## config.mk

```make
export PLATFORM = asap7
export DESIGN_NAME = lsu_align
export DESIGN_NICKNAME = d
export VERILOG_FILES = /design/src/rtl/lsu_pkg.sv /design/src/rtl/lsu_load_extend.sv /design/src/rtl/lsu_align.sv
export SDC_FILE = /design/constraint.sdc
export NUM_CORES = 1
export LEC_CHECK = 0
export BUFFER_PORTS_ARGS = -buffer_cell BUFx2_ASAP7_75t_R
export CORE_MARGIN = 0.75
export CORE_UTILIZATION = 53
export CORNER = WC
export DETAILED_ROUTE_END_ITERATION = 16
export GPL_TIMING_DRIVEN = 0
export PLACE_DENSITY = 0.83
export SLEW_MARGIN = 20
export SYNTH_ARGS = -nofsm -noshare
export SYNTH_HDL_FRONTEND = slang
export SYNTH_SLANG_ARGS = --single-unit
export TNS_END_PERCENT = 5
```

## constraint.sdc

```tcl
# times in ps, capacitances in fF
create_clock -name i_clk -period 540 [get_ports i_clk]
set_clock_uncertainty 10 [all_clocks]
set_input_delay 27 -clock i_clk [delete_from_list [all_inputs] [get_ports i_clk]]
set_output_delay 27 -clock i_clk [all_outputs]
set_load 10 [all_outputs]
```

## src/rtl/lsu_pkg.sv

```systemverilog
// -----------------------------------------------------------------------------
// lsu_pkg
// Shared definitions for the load/store alignment unit:
//   - RISC-V funct3 size/sign codes (F3_B, F3_H, F3_W, F3_BU, F3_HU)
//   - FSM state enum (IDLE, SECOND)
//   - base_mask(): unshifted byte-lane mask for an access size
// -----------------------------------------------------------------------------
package lsu_pkg;

   localparam logic [2:0] F3_B  = 3'b000;
   localparam logic [2:0] F3_H  = 3'b001;
   localparam logic [2:0] F3_W  = 3'b010;
   localparam logic [2:0] F3_BU = 3'b100;
   localparam logic [2:0] F3_HU = 3'b101;

   typedef enum logic {
      IDLE   = 1'b0,
      SECOND = 1'b1
   } lsu_state_e;

   // Lanes touched by an access at offset 0. Only funct3[1:0] encodes size;
   // funct3[2] selects zero-extension for loads.
   function automatic logic [3:0] base_mask(input logic [2:0] funct3);
      logic [3:0] m;
      case (funct3[1:0])
         2'b00:   m = 4'b0001;
         2'b01:   m = 4'b0011;
         2'b10:   m = 4'b1111;
         default: m = 4'b0000;
      endcase
      return m;
   endfunction

endpackage

```

## src/rtl/lsu_load_extend.sv

```systemverilog
// -----------------------------------------------------------------------------
// lsu_load_extend
// Combinational load-result extension. The input word already has the
// addressed byte/halfword at bit 0.
// Ports:
//   i_data   in  32  lane-aligned load data
//   i_funct3 in  3   RISC-V funct3 (size/sign)
//   o_rdata  out 32  sign/zero-extended result (0 for unsupported codes)
// -----------------------------------------------------------------------------
module lsu_load_extend
   import lsu_pkg::*;
(
   input  logic [31:0] i_data,
   input  logic [2:0]  i_funct3,
   output logic [31:0] o_rdata
);

   always_comb begin
      case (i_funct3)
         F3_B:    o_rdata = {{24{i_data[7]}}, i_data[7:0]};
         F3_H:    o_rdata = {{16{i_data[15]}}, i_data[15:0]};
         F3_W:    o_rdata = i_data;
         F3_BU:   o_rdata = {24'b0, i_data[7:0]};
         F3_HU:   o_rdata = {16'b0, i_data[15:0]};
         default: o_rdata = 32'b0;
      endcase
   end

endmodule

```

## src/rtl/lsu_align.sv

```systemverilog
// -----------------------------------------------------------------------------
// lsu_align
// Load/store alignment unit in front of the data memory. Turns a byte address,
// funct3 and store data into a word address, lane-shifted write data and a
// byte mask; extracts and extends load data from the asynchronous read port.
// Accesses that straddle a word boundary take two memory cycles: the first
// cycle stalls the core and captures the low word, the second finishes.
//
// Optional build macro:
//   MISALIGN_TRAP_EN  - misaligned accesses raise o_misaligned instead of
//                       being split; nothing is written and no stall occurs.
//
// Ports:
//   i_clk, i_reset        clock, asynchronous active-high reset
//   i_req, i_we           access request, 1 = store
//   i_funct3              size/sign code
//   i_addr, i_wdata       byte address, LSB-justified store data
//   o_rdata               extended load result (0 for stores/idle)
//   o_stall               hold the core; access not finished
//   o_misaligned          misaligned trap (only with MISALIGN_TRAP_EN)
//   o_mem_addr            word-aligned memory address
//   o_mem_wdata           lane-shifted write data
//   o_mem_bmask           byte-lane mask
//   o_mem_wren            memory write enable
//   i_mem_rdata           asynchronous memory read data
// -----------------------------------------------------------------------------
module lsu_align
   import lsu_pkg::*;
#(
   parameter int ADDR_WIDTH = 32
) (
   input  logic                  i_clk,
   input  logic                  i_reset,
   input  logic                  i_req,
   input  logic                  i_we,
   input  logic [2:0]            i_funct3,
   input  logic [ADDR_WIDTH-1:0] i_addr,
   input  logic [31:0]           i_wdata,
   output logic [31:0]           o_rdata,
   output logic                  o_stall,
   output logic                  o_misaligned,
   output logic [ADDR_WIDTH-1:0] o_mem_addr,
   output logic [31:0]           o_mem_wdata,
   output logic [3:0]            o_mem_bmask,
   output logic                  o_mem_wren,
   input  logic [31:0]           i_mem_rdata
);

   lsu_state_e state_q, state_d;
   logic [31:0] lo_buf_q, lo_buf_d;

   logic [1:0]            off;
   logic                  legal;
   logic                  mis;
   logic                  active;
   logic                  crossing;
   logic [7:0]            mask8;
   logic [63:0]           data64;
   logic [ADDR_WIDTH-1:0] addr_lo;
   logic [ADDR_WIDTH-1:0] addr_hi;
   logic [ADDR_WIDTH-3:0] word_idx_p1;
   logic [31:0]           ext_in;
   logic [31:0]           ext_out;
   logic                  load_en;

   assign off = i_addr[1:0];

   // Unsigned loads have no store counterpart.
   always_comb begin
      case (i_funct3)
         F3_B, F3_H, F3_W: legal = 1'b1;
         F3_BU, F3_HU:     legal = ~i_we;
         default:          legal = 1'b0;
      endcase
   end

`ifdef MISALIGN_TRAP_EN
   always_comb begin
      mis = 1'b0;
      if (i_req && legal) begin
         case (i_funct3[1:0])
            2'b01:   mis = off[0];
            2'b10:   mis = |off;
            default: mis = 1'b0;
         endcase
      end
   end
`else
   assign mis = 1'b0;
`endif

   assign active   = i_req & legal & ~mis;
   assign mask8    = {4'b0000, base_mask(i_funct3)} << off;
   assign data64   = {32'b0, i_wdata} << {off, 3'b000};
   assign crossing = |mask8[7:4];

   // Upper word address wraps modulo 2^ADDR_WIDTH.
   assign word_idx_p1 = i_addr[ADDR_WIDTH-1:2] + {{(ADDR_WIDTH-3){1'b0}}, 1'b1};
   assign addr_lo     = {i_addr[ADDR_WIDTH-1:2], 2'b00};
   assign addr_hi     = {word_idx_p1, 2'b00};

   // State register and low-word buffer
   always_ff @(posedge i_clk or posedge i_reset) begin
      if (i_reset) begin
         state_q  <= IDLE;
         lo_buf_q <= 32'b0;
      end else begin
         state_q  <= state_d;
         lo_buf_q <= lo_buf_d;
      end
   end

   // Next state
   always_comb begin
      state_d  = state_q;
      lo_buf_d = lo_buf_q;
      case (state_q)
         IDLE: begin
            if (active && crossing) begin
               state_d  = SECOND;
               lo_buf_d = i_mem_rdata;
            end
         end
         SECOND:  state_d = IDLE;
         default: state_d = IDLE;
      endcase
   end

   // Outputs
   always_comb begin
      o_mem_addr  = addr_lo;
      o_mem_wdata = data64[31:0];
      o_mem_bmask = 4'b0000;
      o_mem_wren  = 1'b0;
      o_stall     = 1'b0;
      load_en     = 1'b0;
      ext_in      = i_mem_rdata >> {off, 3'b000};
      case (state_q)
         IDLE: begin
            if (active) begin
               o_mem_bmask = mask8[3:0];
               o_mem_wren  = i_we;
               o_stall     = crossing;
               load_en     = ~i_we;
            end
         end
         SECOND: begin
            o_mem_addr  = addr_hi;
            o_mem_wdata = data64[63:32];
            // Splice the high bytes of the low word with the low bytes of
            // the high word; offset 0 never crosses.
            case (off)
               2'd1:    ext_in = {i_mem_rdata[7:0],  lo_buf_q[31:8]};
               2'd2:    ext_in = {i_mem_rdata[15:0], lo_buf_q[31:16]};
               2'd3:    ext_in = {i_mem_rdata[23:0], lo_buf_q[31:24]};
               default: ext_in = lo_buf_q;
            endcase
            // A dropped request here is a protocol violation: just finish.
            if (active) begin
               o_mem_bmask = mask8[7:4];
               o_mem_wren  = i_we;
               load_en     = ~i_we;
            end
         end
         default: ;
      endcase
      // Reset is asynchronous, so the outputs are forced quiet at once
      // rather than waiting for the state register to settle.
      if (i_reset) begin
         o_mem_bmask = 4'b0000;
         o_mem_wren  = 1'b0;
         o_stall     = 1'b0;
         load_en     = 1'b0;
      end
   end

   lsu_load_extend u_ext (
      .i_data   (ext_in),
      .i_funct3 (i_funct3),
      .o_rdata  (ext_out)
   );

   assign o_rdata      = load_en ? ext_out : 32'b0;
   assign o_misaligned = mis & ~i_reset;

endmodule

```

# [Yosys cells after proc, flatten, opt, wreduce, memory -nomap -nowiden]
# Cells that the tools add are included.
[word_totals] regBits=33 in_bits=103 output_inout_bits=103 elab_cells=46
[op_classes] add_sub_neg=1 n_eq_ne=9 n_shift=3 n_mux=21 bitwise_logic=3 n_reduce_logical=7
[ops] operator="one-hot mux 32 bit (5 select lines)" count=1
[ops] operator="2-to-1 mux 32 bit" count=4
[ops] operator="one-hot mux 32 bit (3 select lines)" count=1
[ops] operator="<< shifter 32 x 5 -> 64 bit" count=1
[ops] operator=">> shifter 32 x 5 -> 32 bit" count=1
[ops] operator="adder 30 x 1 -> 30 bit (second input constant)" count=1
[ops] operator="2-to-1 mux 4 bit" count=3
[ops] operator="one-hot mux 4 bit (3 select lines)" count=1
[ops] operator="2-to-1 mux 1 bit" count=8
[ops] operator="one-hot mux 4 bit (2 select lines)" count=1
[ops] operator="<< shifter 4 x 2 -> 8 bit" count=1
[ops] operator="equality test 2 bit (second input constant)" count=3
[ops] operator="equality test 3 bit (second input constant)" count=2
[ops] operator="equality test 2 x 1 -> 1 bit (second input constant)" count=2
[ops] operator="one-hot mux 1 bit (2 select lines)" count=2
[ops] operator="OR reduction 4 bit" count=1
[ops] operator="equality test 3 x 1 -> 1 bit (second input constant)" count=1
[ops] operator="equality test 3 x 2 -> 1 bit (second input constant)" count=1
[ops] operator="zero test 3 bit" count=1
[ops] operator="OR reduction 3 bit" count=1
[ops] operator="zero test 2 bit" count=1
[ops] operator="inverter 1 bit" count=2
[ops] operator="AND reduction 2 bit" count=1
[ops] operator="OR reduction 2 bit" count=1
[ops] operator="2 further kinds" count=2

# [Depth between registers and ports, before layout]
# Gate-level depths: netlist of run 1.
[depth] depth_word=7 mapped_depth=8 depth_no_buf=5

# [Cells and area by module]
# A second synthesis of run 1 with hierarchy kept.
[unflattened] hier_cells=774 hier_area_um2=83.237
[modules_own_cells] module="lsu_align" instances=1 cells_per_inst=670 area_per_inst_um2=73.731 seq_area_each_um2=12.510
[modules_own_cells] module="lsu_load_extend" instances=1 cells_per_inst=104 area_per_inst_um2=9.506 seq_area_each_um2=0.000

# [Least setup slack after synthesis of run 1]
# Ideal clock, no wire load.
[synth_path] path_type="register to output" from="reg state_q" to="out o_mem_addr[27]" arrival_ps=440.0 required_ps=503.0 path_slack_ps=63.0 path_stages_with_launch=8 n_path_buf=2 path_cell_list="DFFASRHQNx1 -> BUFx3 -> INVx2 -> AND4x2 -> AND4x1 -> BUFx6f -> AND5x2 -> XOR2x1"
[synth_between] elab_chain_len=1
[synth_lines] item="start: declaration" line="lsu_align.sv:49" rtl="lsu_state_e state_q, state_d;"
[synth_lines] item="start signal: assignment" line="lsu_align.sv:108" rtl="state_q <= state_d;"
[synth_lines] item="2-to-1 mux 32 bit" line="lsu_align.sv:138" rtl="case (state_q)"
[synth_lines] item="end: declaration" line="lsu_align.sv:42" rtl="output logic [ADDR_WIDTH-1:0] o_mem_addr,"
# Every way passes these cells.

# [Worst setup path after layout of run 1]
[layout_path] from="reg state_q" to="out o_rdata[13]"
[layout_between] elab_chain_len=3
[layout_lines] item="2-to-1 mux 32 bit" line="lsu_align.sv:138"
[layout_lines] item="one-hot mux 32 bit (5 select lines)" line="lsu_load_extend.sv:19" rtl="case (i_funct3)"
[layout_lines] item="2-to-1 mux 32 bit" line="lsu_align.sv:183" rtl="assign o_rdata = load_en ? ext_out : 32'b0;"
[layout_lines] item="end: declaration" line="lsu_align.sv:39" rtl="output logic [31:0] o_rdata,"
# Every way passes these cells.

==> run summary, run 1 <==
status - finished with violations
failing checks - hold timing, setup timing
post-synth top area share - 0.160
CP Class - register to primary output
Final Hold Fails - 1
Synth Warn # - 1
leading register cell type out of synthesis - DFFASRHQNx1
Post-synth top cells - AO21x1 (91), AND2x2 (87), BUFx2 (70)
Tot Pwr - 0.307 mW
Ports - 206
area occupied by multi-input gates - 58.4 sq um
Register-to-Register Setup Slack - 90 ps
combinational share of power - 0.592
Hold/Removal Path Class - primary input to asynchronous set/reset pin
register area - 12.5 sq um
Seq cells post-synth - 33
# DRC - 0
# setup viols final - 25
Yosys top cell by area - DFFASRHQNx1
placed cell count - 1000
total CTS buffers - 5
Mapped Area - 78.1 sq um
worst hold margin - -0.177 ps
# port buffers - 200
Crit path required time - 503 ps
clock power share - 0.127
DR iter-0 viols - 204
Cell Pwr Density - 2930 nW/um^2
RSZ-0062 raised after global routing - yes
count of pins over their slew limit - 0
actual slew at the worst max-slew pin - 93.4 ps
Worst setup EP type - primary output
LEAKAGE - 1420 nW
vias in the first global route - 7626
Rows - 44
fill count - 780
Final Routed Wirelength - 2.63 mm
Psw - 0.129 mW
die area - 186 sq um
first-pass GRT wire length - 3.85 mm
Peak supply drop - 1090 uV
Mapped Cells - 678
sw frac - 0.420
die height - 13.6 um
FMAX - 1820 MHz
sequential area share after synthesis - 0.160
GP Congestion - 0.653
Async S/R FF share, synth - 1.00
Clock Pin Slew Worst Setup and Hold Paths - 31 ps
area delta synth->final - 34.3%
Max Cap Viol - 0
Sequential Power Share - 0.281
largest net degree at the start of global routing - 34
GR Overflow Total - 0
synth top area cells - DFFASRHQNx1 (16%), AO21x1 (10%), AND2x2 (9.7%)
CTS Buffer Depth - 2
initial core utilization - 0.544
core area - 144 sq um
Detail Placement HPWL - 1.90 mm
antenna viol nets, final - 0
reg2reg start - state_q
Reg2Reg Depth - 7
# diodes - 0
WL per Instance - 2.51 um
min Tclk post-route - 550 ps
setup TNS - -105 ps
total number of vias - 8279
Final WS setup - -10.2 ps
final std cells w/o fill - 1049
Int Power - 0.177 mW
relative slew slack - 0.708
TritonRoute pass-1 iters - 4
Root Buffer - BUFx4
nets - 1064
share of layout cells above drive strength 1 - 0.621
CP startpoint kind - register
Worst Path Max Fanout - 8
most frequent cell after synthesis - AO21x1
data arrival time of the worst path - 513 ps
# H-tree levels - 2
Tcrit/Tclk final - 1.02
vias per inst - 7.89
CTS tree - done
Yosys cell types - 36
Total Routing Usage GR - 0.167
Die X - 13.6 um
clock latency on the worst-skew pair - 80 ps
worst r2r dst - lo_buf_q[8]
clk sinks - 33
Synth Area per Inst - 0.115 sq um
[critical path, cell delays in order (launching register included)]
cell and delay (ps):
DFFASRHQNx1 90, BUFx6f 39, INVx5 14, AND2x2 32, AO32x1 49, OA211x2 70
BUFx6f 40, AO32x1 54, BUFx6f 39
[power groups by stage]
stage / Combinational [mW] / Clock [mW] / Sequential, mW
2_1_floorplan: 0.132 / 0 / 0.0861
3_3_place_gp: 0.168 / 0 / 0.0878
3_5_place_dp: 0.169 / 0 / 0.0880
4_1_cts: 0.176 / 0.0386 / 0.0863
5_1_grt: 0.187 / 0.0404 / 0.0874
6_report: 0.182 / 0.0389 / 0.0864
[registers in the layout (all words and copies together), names as in the netlist]
register,cells
state_q,1
lo_buf_q,32
[per-layer routing]
layer	wire (um)	up-vias	track usage
M7	0	-	0
M6	1	2	0
M5	159	4	0.0504
M4	425	174	0.0442
M3	1280	910	0.359
M2	766	4224	0.353
M1	-	2965	-
[cells in the final DEF, fill, tap and decap left out, drive strengths merged, types with 2 or more instances in the layout]
master     synthesis  layout
OA211             41      41
AND3              21      21
AND5               7       7
AO21              91      91
AND2              87      87
BUF               86     335
NOR2              17      17
AO221              2       2
OA21              47      47
TIELO              1       3
NAND2             58      58
DFFASRHQN         33      33
INV               21      21
AO22              33      33
AOI211             2       2
AO211             18      18
AO222              8       8
AND4              14      14
TIEHI              1      33
OR3               13      13
XOR2              22      22
OR2               20      20
AO32              23      23
XNOR2              8       8
[worst max path at each step]
stage / from / end
2_1_floorplan: state_q / o_mem_addr[27]
3_3_place_gp: i_reset / o_rdata[22]
3_5_place_dp: i_reset / o_rdata[22]
4_1_cts: state_q / o_mem_addr[29]
5_1_grt: state_q / o_rdata[13]
6_report: state_q / o_rdata[13]
[cell type report]
class	instances	share of cell area
Timing Repair Buffer	244	0.199
Buffer	84	0.0688
Multi-Input combinational cell	536	0.557
Clock buffer	7	0.00723
Sequential cell	33	0.119
Tap cell	88	0.0245
Inverter	21	0.0100
Tie cell	36	0.0150
[kinds of logic (layout without fill, tap and decap cells)]
group | count (synthesis) | count (layout) | synth area share
AOI/OAI and AO/OA | 268 | 268 | 0.400
xor gates and xnor gates | 30 | 30 | 0.0627
buffers and inverters | 107 | 356 | 0.100
DFF | 33 | 33 | 0.160
other | 2 | 36 | 0.00112
and+or+nand+nor | 238 | 238 | 0.275
[per-stage QoR]
step                worst slack (ps)  utilization  cell area [sq um]
global placement               -33.7        0.673               96.7
detailed placement             -34.3        0.673               96.7
global route                   -22.4        0.730                105
finish                         -10.2        0.730                105
CTS                            -7.30        0.715                103
floorplan                       63.0            -               79.6
[what timing repair did]
| item | 4_1_cts | 5_1_grt |
|---|---|---|
| cloned | 1 | 0 |
| setup buffers | 4 | 1 |
| pin swaps | 16 | 12 |
| hold buffers | 33 | 3 |
| endpoints found under the hold margin | 64 | 6 |
| setup endpoints to repair | 58 | 72 |
| gates resized for setup | 114 | 50 |
(Power assumes the default switching activity.)
==> run 2, diff against run 1 <==
- CORE_ASPECT_RATIO: unset -> 0.8
- CORE_UTILIZATION: 53 -> 55
- PLACE_DENSITY: 0.83 -> 0.85
- SYNTH_HIERARCHICAL: unset -> 1
- SYNTH_MINIMUM_KEEP_SIZE: unset -> 0
- clock period: 540 -> 690 ps (I/O delays scaled with it)
==> run 2 against run 1 <==
Final cell count increased by 7.2%. Critical endpoint is now o_rdata[19]. Largest cell class unchanged. Global-route usage decreased by 0.49 points. The flow finishes with violations (hold timing). Design area increased by 0.65%.
==> run summary, run 2 <==
leading register cell type out of synthesis - DFFASRHQNx1
Synth Area per Inst - 0.108 sq um (-6.6%)
# H-tree levels - 2 (unchanged)
synth top area cells - DFFASRHQNx1 (15%), AO21x1 (11%), AND2x2 (11%)
Top Registers - lo_buf_q x32, state_q x1
post-synth top area share - 0.150 (-0.00988)
area delta synth->final - 26.8%
Crit path required time - 646 ps (+142 ps)
Synth Warn # - 33 (+32)
# DRC - 0 (unchanged)
CP delay by family, top - buffers and inverters
first-pass GRT wire length - 3.89 mm (+1.1%)
min Tclk post-route - 680 ps
commonest cells after routing, fill and taps aside - BUFx2 (295), AO21x1 (104), AND2x2 (102)
clock latency on the worst-skew pair - 81 ps (about the same)
reg2reg start - state_q
initial core utilization - 0.562 (+0.0184)
relative slew slack - 0.620 (-0.0884)
worst hold margin - -0.194 ps (-0.0161 ps)
Root Buffer - BUFx4
most frequent CP cell - BUFx4f
Yosys cell types - 33 (-8.3%)
data arrival time of the worst path - 636 ps (+123 ps)
M4 routed WL - 551 um (+30%)
Hold/Removal Path Class - primary input to asynchronous set/reset pin
Total Routing Usage GR - 0.162 (-0.00487)
status - finished with violations
Max Cap Viol - 0 (unchanged)
Worst setup endpoint - o_rdata[19]
crit path launch - state_q
WP depth - 10 (+2)
FMAX - 1470 MHz
Rows - 40 (-9.1%)
nets - 1148 (+7.9%)
CP max stage delay - 110 ps (+20 ps)
# diodes - 0 (unchanged)
# port buffers - 201 (+0.50%)
Final Routed Wirelength - 2.65 mm (+0.53%)
DR iter-0 viols - 325 (+59%)
Mapped Cells - 774 (+14%)
share of layout cells above drive strength 1 - 0.565 (-0.0566)
Worst setup EP type - primary output
total number of vias - 8813 (+6.5%)
Tcrit/Tclk final - 0.986
worst-path cell chain - INVx2 -> BUFx4f -> AND2x2 -> AO22x1 -> AO221x1 -> AND4x2 -> BUFx4f -> AO21x2 -> AND3x1 -> BUFx3
failing checks - hold timing
clk sinks - 33 (unchanged)
CP startpoint kind - register
Post-synth top cells - AO21x1 (104), AND2x2 (102), BUFx2 (89)
actual slew at the worst max-slew pin - 122 ps (+28.3 ps)
CP max-delay cell - DFFASRHQNx1
largest net degree at the start of global routing - 20 (-41%)
Final Hold Fails - 1 (unchanged)
Reg2Reg Depth - 5 (-2)
Mapped Area - 83.2 sq um (+6.6%)
Ports - 206 (unchanged)
Peak supply drop - 914 uV (-16%)
final std cells w/o fill - 1125 (+7.2%)
antenna viol nets, final - 0 (unchanged)
Seq cells post-synth - 33 (unchanged)
Placed Area - 102 sq um (+5.6%)
dpl ws - 44.0 ps (+78.3 ps)
WL per Instance - 2.35 um (-6.3%)
CP Class - register to primary output
sequential area share after synthesis - 0.150 (-0.00988)
Worst Path Max Fanout - 10 (+2)
GP Congestion - 0.701 (+7.3%)
vias in the first global route - 7535 (-1.2%)
Async S/R FF share, synth - 1.00 (unchanged)
Detail Placement HPWL - 2.11 mm (+11%)
GR Overflow Total - 0 (unchanged)
setup TNS - 0 ps (+105 ps)
M2 wire length - 859 um (+12%)
Final Cell Area - 106 sq um (+0.65%)
Largest register FFs - 32 (unchanged)
Clock Pin Slew Worst Setup and Hold Paths - 34 ps (+3 ps)
core area - 148 sq um (+3.1%)
Die X - 15.3 um (+12%)
Critical path buffers and inverters - 4 (unchanged)
Register-to-Register Setup Slack - 256 ps (+165 ps)
Yosys top cell by area - DFFASRHQNx1
Biggest register - lo_buf_q
# setup viols final - 0 (-100%)
worst r2r dst - lo_buf_q[13]
Final WS setup - 9.74 ps (+20.0 ps)
CTS Buffer Depth - 2 (unchanged)
TritonRoute pass-1 iters - 4 (unchanged)
vias per inst - 7.83 (-0.74%)
post-layout util - 0.713 (-0.0172)
die height - 12.5 um (-8.3%)
most common cell after layout, fill and taps aside - BUFx2
total CTS buffers - 5 (unchanged)
count of pins over their slew limit - 0 (unchanged)
CTS tree - done
die area - 191 sq um (+2.5%)
most frequent cell after synthesis - AO21x1
routed length on M3 - 1.10 mm (-14%)
placed cell count - 1091 (+9.1%)
LEAKAGE - 1300 nW (-8.3%)
Cell Pwr Density - 2440 nW/um^2 (-17%)
==> run 2: cell types whose count changed after synthesis, sizes merged, moves of 7 or more <==
cell / change
AND2: +15
AND3: +36
AO21: +23
AO211: -18
AO22: +11
AO221: +7
AOI21: +9
BUF: +16
INV: +8
NOR2: +8
OA211: -9
OAI21: +12
OR3: -9
==> run 2: worst min-delay path by stage <==
stage	cells after the start	slack, ps	endpoint
3_5_place_dp	2	38	lo_buf_q[31]
3_3_place_gp	2	71	lo_buf_q[10]
2_1_floorplan	1	39	lo_buf_q[26]
4_1_cts	4	0.2	lo_buf_q[31]
6_report	4	-0.2	lo_buf_q[31]
5_1_grt	4	0.7	lo_buf_q[31]
==> run 2: report_power, final <==
| part | switching [mW] | leakage [nW] | total, mW | internal [mW] |
|---|---|---|---|---|
| sequential | 0.00997 | 88.2 | 0.0671 | 0.0571 |
| combinational | 0.0838 | 1200 | 0.158 | 0.0733 |
| clock | 0.0165 | 13.6 | 0.0320 | 0.0155 |
| total | 0.110 | 1300 | 0.257 | 0.146 |
==> run 2: area by class of cell <==
type,instances,area (sq um)
fillers,891,42.6
well taps,80,2.33
multi-input cells,608,61.6
repair buffers,231,17.5
flip-flops and latches,33,12.5
plain buffers,101,7.96
inverters,29,1.33
clock inverters,1,0.0729
clock buffers,6,0.714
tie cells,36,1.57
==> run 2: worst register-to-register path, stage by stage, from the launching register on <==
cell	delay (ps)
DFFASRHQNx1	110
BUFx6f	45
OA211x2	65
OAI21x1	37
BUFx2	91
OA21x2	50
==> run 2: cell families after synthesis <==
kind of cell / Yosys count / share of synthesized area
xor gates and xnor gates: 28 / 0.0541
DFF: 33 / 0.150
and+or+nand+nor: 277 / 0.296
buffers and inverters: 131 / 0.109
AOI/OAI and AO/OA: 303 / 0.390
other: 2 / 0.00105
==> run 2: through the flow <==
step           hold slack (ps)  power (mW)
2_1_floorplan             39.3       0.188
3_3_place_gp              70.6       0.220
3_5_place_dp              38.1       0.222
4_1_cts                  0.230       0.254
5_1_grt                  0.664       0.264
6_report                -0.194       0.257
==> run 2: per-layer routing <==
layer | vias to the layer above | track usage | share of wire
M1 | 3245 | - | -
M2 | 4387 | 0.395 | 0.32
M3 | 1002 | 0.297 | 0.42
M4 | 171 | 0.0716 | 0.21
M5 | 8 | 0.0310 | 0.048
M6 | 0 | 0 | 0.0015
M7 | - | 0 | 0
==> run 2: timing repair <==
item / in CTS / in global routing
setup buffers: 0 / 5
resized for setup: 19 / 10
endpoints found under the hold margin: 54 / 0
setup endpoints to repair: 22 / 15
pin swaps: 0 / 1
hold buffers: 23 / 0
==> run 3, diff against run 2 <==
- RECOVER_POWER: unset -> 100
==> run 3 against run 2 <==
Worst setup slack about the same. The flow now finishes without violations. Die area unchanged. Core utilization down 0.22 points. Critical path type unchanged. Largest power group unchanged. Combinational power about the same.
==> run summary, run 3 (same netlist as run 2, synthesis figures left out) <==
GR Overflow Total - 0 (unchanged)
Hold/Removal Path Class - primary input to asynchronous set/reset pin
commonest cells after routing, fill and taps aside - BUFx2 (298), AO21x1 (104), AND2x2 (102)
GP Congestion - 0.701 (unchanged)
M4 routed WL - 561 um (+1.8%)
CP Class - register to primary output
placed cell count - 1091 (unchanged)
Max Cap Viol - 0 (unchanged)
FMAX - 1470 MHz (about the same)
nets - 1148 (unchanged)
Total Routing Usage GR - 0.162 (unchanged)
data arrival time of the worst path - 636 ps (about the same)
area delta synth->final - 26.4%
Largest register FFs - 32 (unchanged)
status - finished clean
# H-tree levels - 2 (unchanged)
final std cells w/o fill - 1125 (unchanged)
clk sinks - 33 (unchanged)
largest net degree at the start of global routing - 20 (unchanged)
Rows - 40 (unchanged)
antenna viol nets, final - 0 (unchanged)
Tcrit/Tclk final - 0.986 (about the same)
LEAKAGE - 1290 nW (-0.76%)
# diodes - 0 (unchanged)
Crit path required time - 646 ps (about the same)
Peak supply drop - 914 uV (about the same)
die height - 12.5 um (unchanged)
Final Hold Fails - 0 (-1)
M2 wire length - 847 um (-1.4%)
Top Registers - lo_buf_q x32, state_q x1
CTS tree - done
vias per inst - 7.85 (+0.23%)
Die X - 15.3 um (unchanged)
WL per Instance - 2.36 um (+0.34%)
Clock Pin Slew Worst Setup and Hold Paths - 34 ps (about the same)
Placed Area - 102 sq um (unchanged)
Final Routed Wirelength - 2.66 mm (+0.34%)
Detail Placement HPWL - 2.11 mm (unchanged)
CTS Buffer Depth - 2 (unchanged)
Biggest register - lo_buf_q
# port buffers - 201 (unchanged)
core area - 148 sq um (unchanged)
Worst setup EP type - primary output
dpl ws - 44.0 ps (unchanged)
Ports - 206 (unchanged)
clock latency on the worst-skew pair - 81 ps (about the same)
routed length on M3 - 1.12 mm (+1.4%)
die area - 191 sq um (unchanged)
initial core utilization - 0.562 (unchanged)
total CTS buffers - 5 (unchanged)
Final Cell Area - 105 sq um (-0.30%)
relative slew slack - 0.616 (-0.00367)
CP startpoint kind - register
# setup viols final - 0 (unchanged)
# DRC - 0 (unchanged)
TritonRoute pass-1 iters - 4 (unchanged)
first-pass GRT wire length - 3.89 mm (unchanged)
most common cell after layout, fill and taps aside - BUFx2
Root Buffer - BUFx4
DR iter-0 viols - 284 (-13%)
min Tclk post-route - 680 ps (+0.0117 ps)
vias in the first global route - 7535 (unchanged)
count of pins over their slew limit - 0 (unchanged)
actual slew at the worst max-slew pin - 123 ps (+1.17 ps)
fill count - 896 (+0.56%)
total number of vias - 8833 (+0.23%)
Worst Path Max Fanout - 10 (unchanged)
Final WS setup - 9.73 ps (-0.0117 ps)
share of layout cells above drive strength 1 - 0.562 (-0.00287)
Cell Pwr Density - 2440 nW/um^2 (+0.14%)
-- run 3: per-stage QoR --
stage	hold WS [ps]	TNS, ps	util	power [mW]
2_1_floorplan	39.3	0	-	0.188
3_3_place_gp	70.6	0	0.687	0.220
3_5_place_dp	38.1	0	0.689	0.222
4_1_cts	0.230	0	0.708	0.254
5_1_grt	1.57	-2.75	0.711	0.264
6_report	1.19	0	0.711	0.257
-- run 3: area by class of cell --
class,count,area (sq um),area share
Inverter,29,1.31,0.0125
Sequential cell,33,12.5,0.119
Clock inverter,1,0.0729,0.000693
Multi-Input combinational cell,608,61.5,0.585
Buffer,101,7.95,0.0755
Tie cell,36,1.57,0.0150
Clock buffer,6,0.714,0.00679
Tap cell,80,2.33,0.0222
Timing Repair Buffer,231,17.2,0.164
-- run 3: path summary, 6_finish.rpt --
kind                                 from           end  slack (ps)  cells after the start
setup / recovery                  state_q   o_rdata[19]          10                     10
hold / removal                    i_reset   lo_buf_q[7]           1                      4
setup reg to reg                  state_q  lo_buf_q[20]         254                      6
hold reg to reg               lo_buf_q[6]   lo_buf_q[6]          96                      2
max in group asynchronous         i_reset  lo_buf_q[30]         564                      5
min in group i_clk         i_mem_rdata[7]   lo_buf_q[7]           2                      3
-- run 3: what timing repair did --
item                                    CTS  global route
pin swaps                                 0             1
resized for setup                        19            10
endpoints found under the setup margin   22            15
setup buffers                             0             5
hold endpoints to repair                 54             0
hold buffers                             23             0
-- run 3: where the power goes --
part           leakage (nW)  internal (mW)  total, mW  switching (mW)
combinational          1190         0.0729      0.158          0.0839
clock                  13.6         0.0155     0.0320          0.0165
sequential             88.2         0.0571     0.0671         0.00993
-- run 3: critical path, stage by stage, from the launching register on --
cell and delay [ps]:
DFFASRHQNx1 110, INVx2 32, BUFx4f 42, AND2x2 38, AO22x1 41, AO221x1 60
AND4x2 74, BUFx4f 42, AO21x2 28, AND3x1 37, BUFx3 47
-- run 3: metal layers --
layer	part of all wire	vias to the layer above	GRT usage
M1	-	3245	-
M2	0.32	4396	0.395
M3	0.42	1020	0.297
M4	0.21	166	0.0716
M5	0.047	6	0.0310
M6	0.0011	0	0
M7	0	-	0
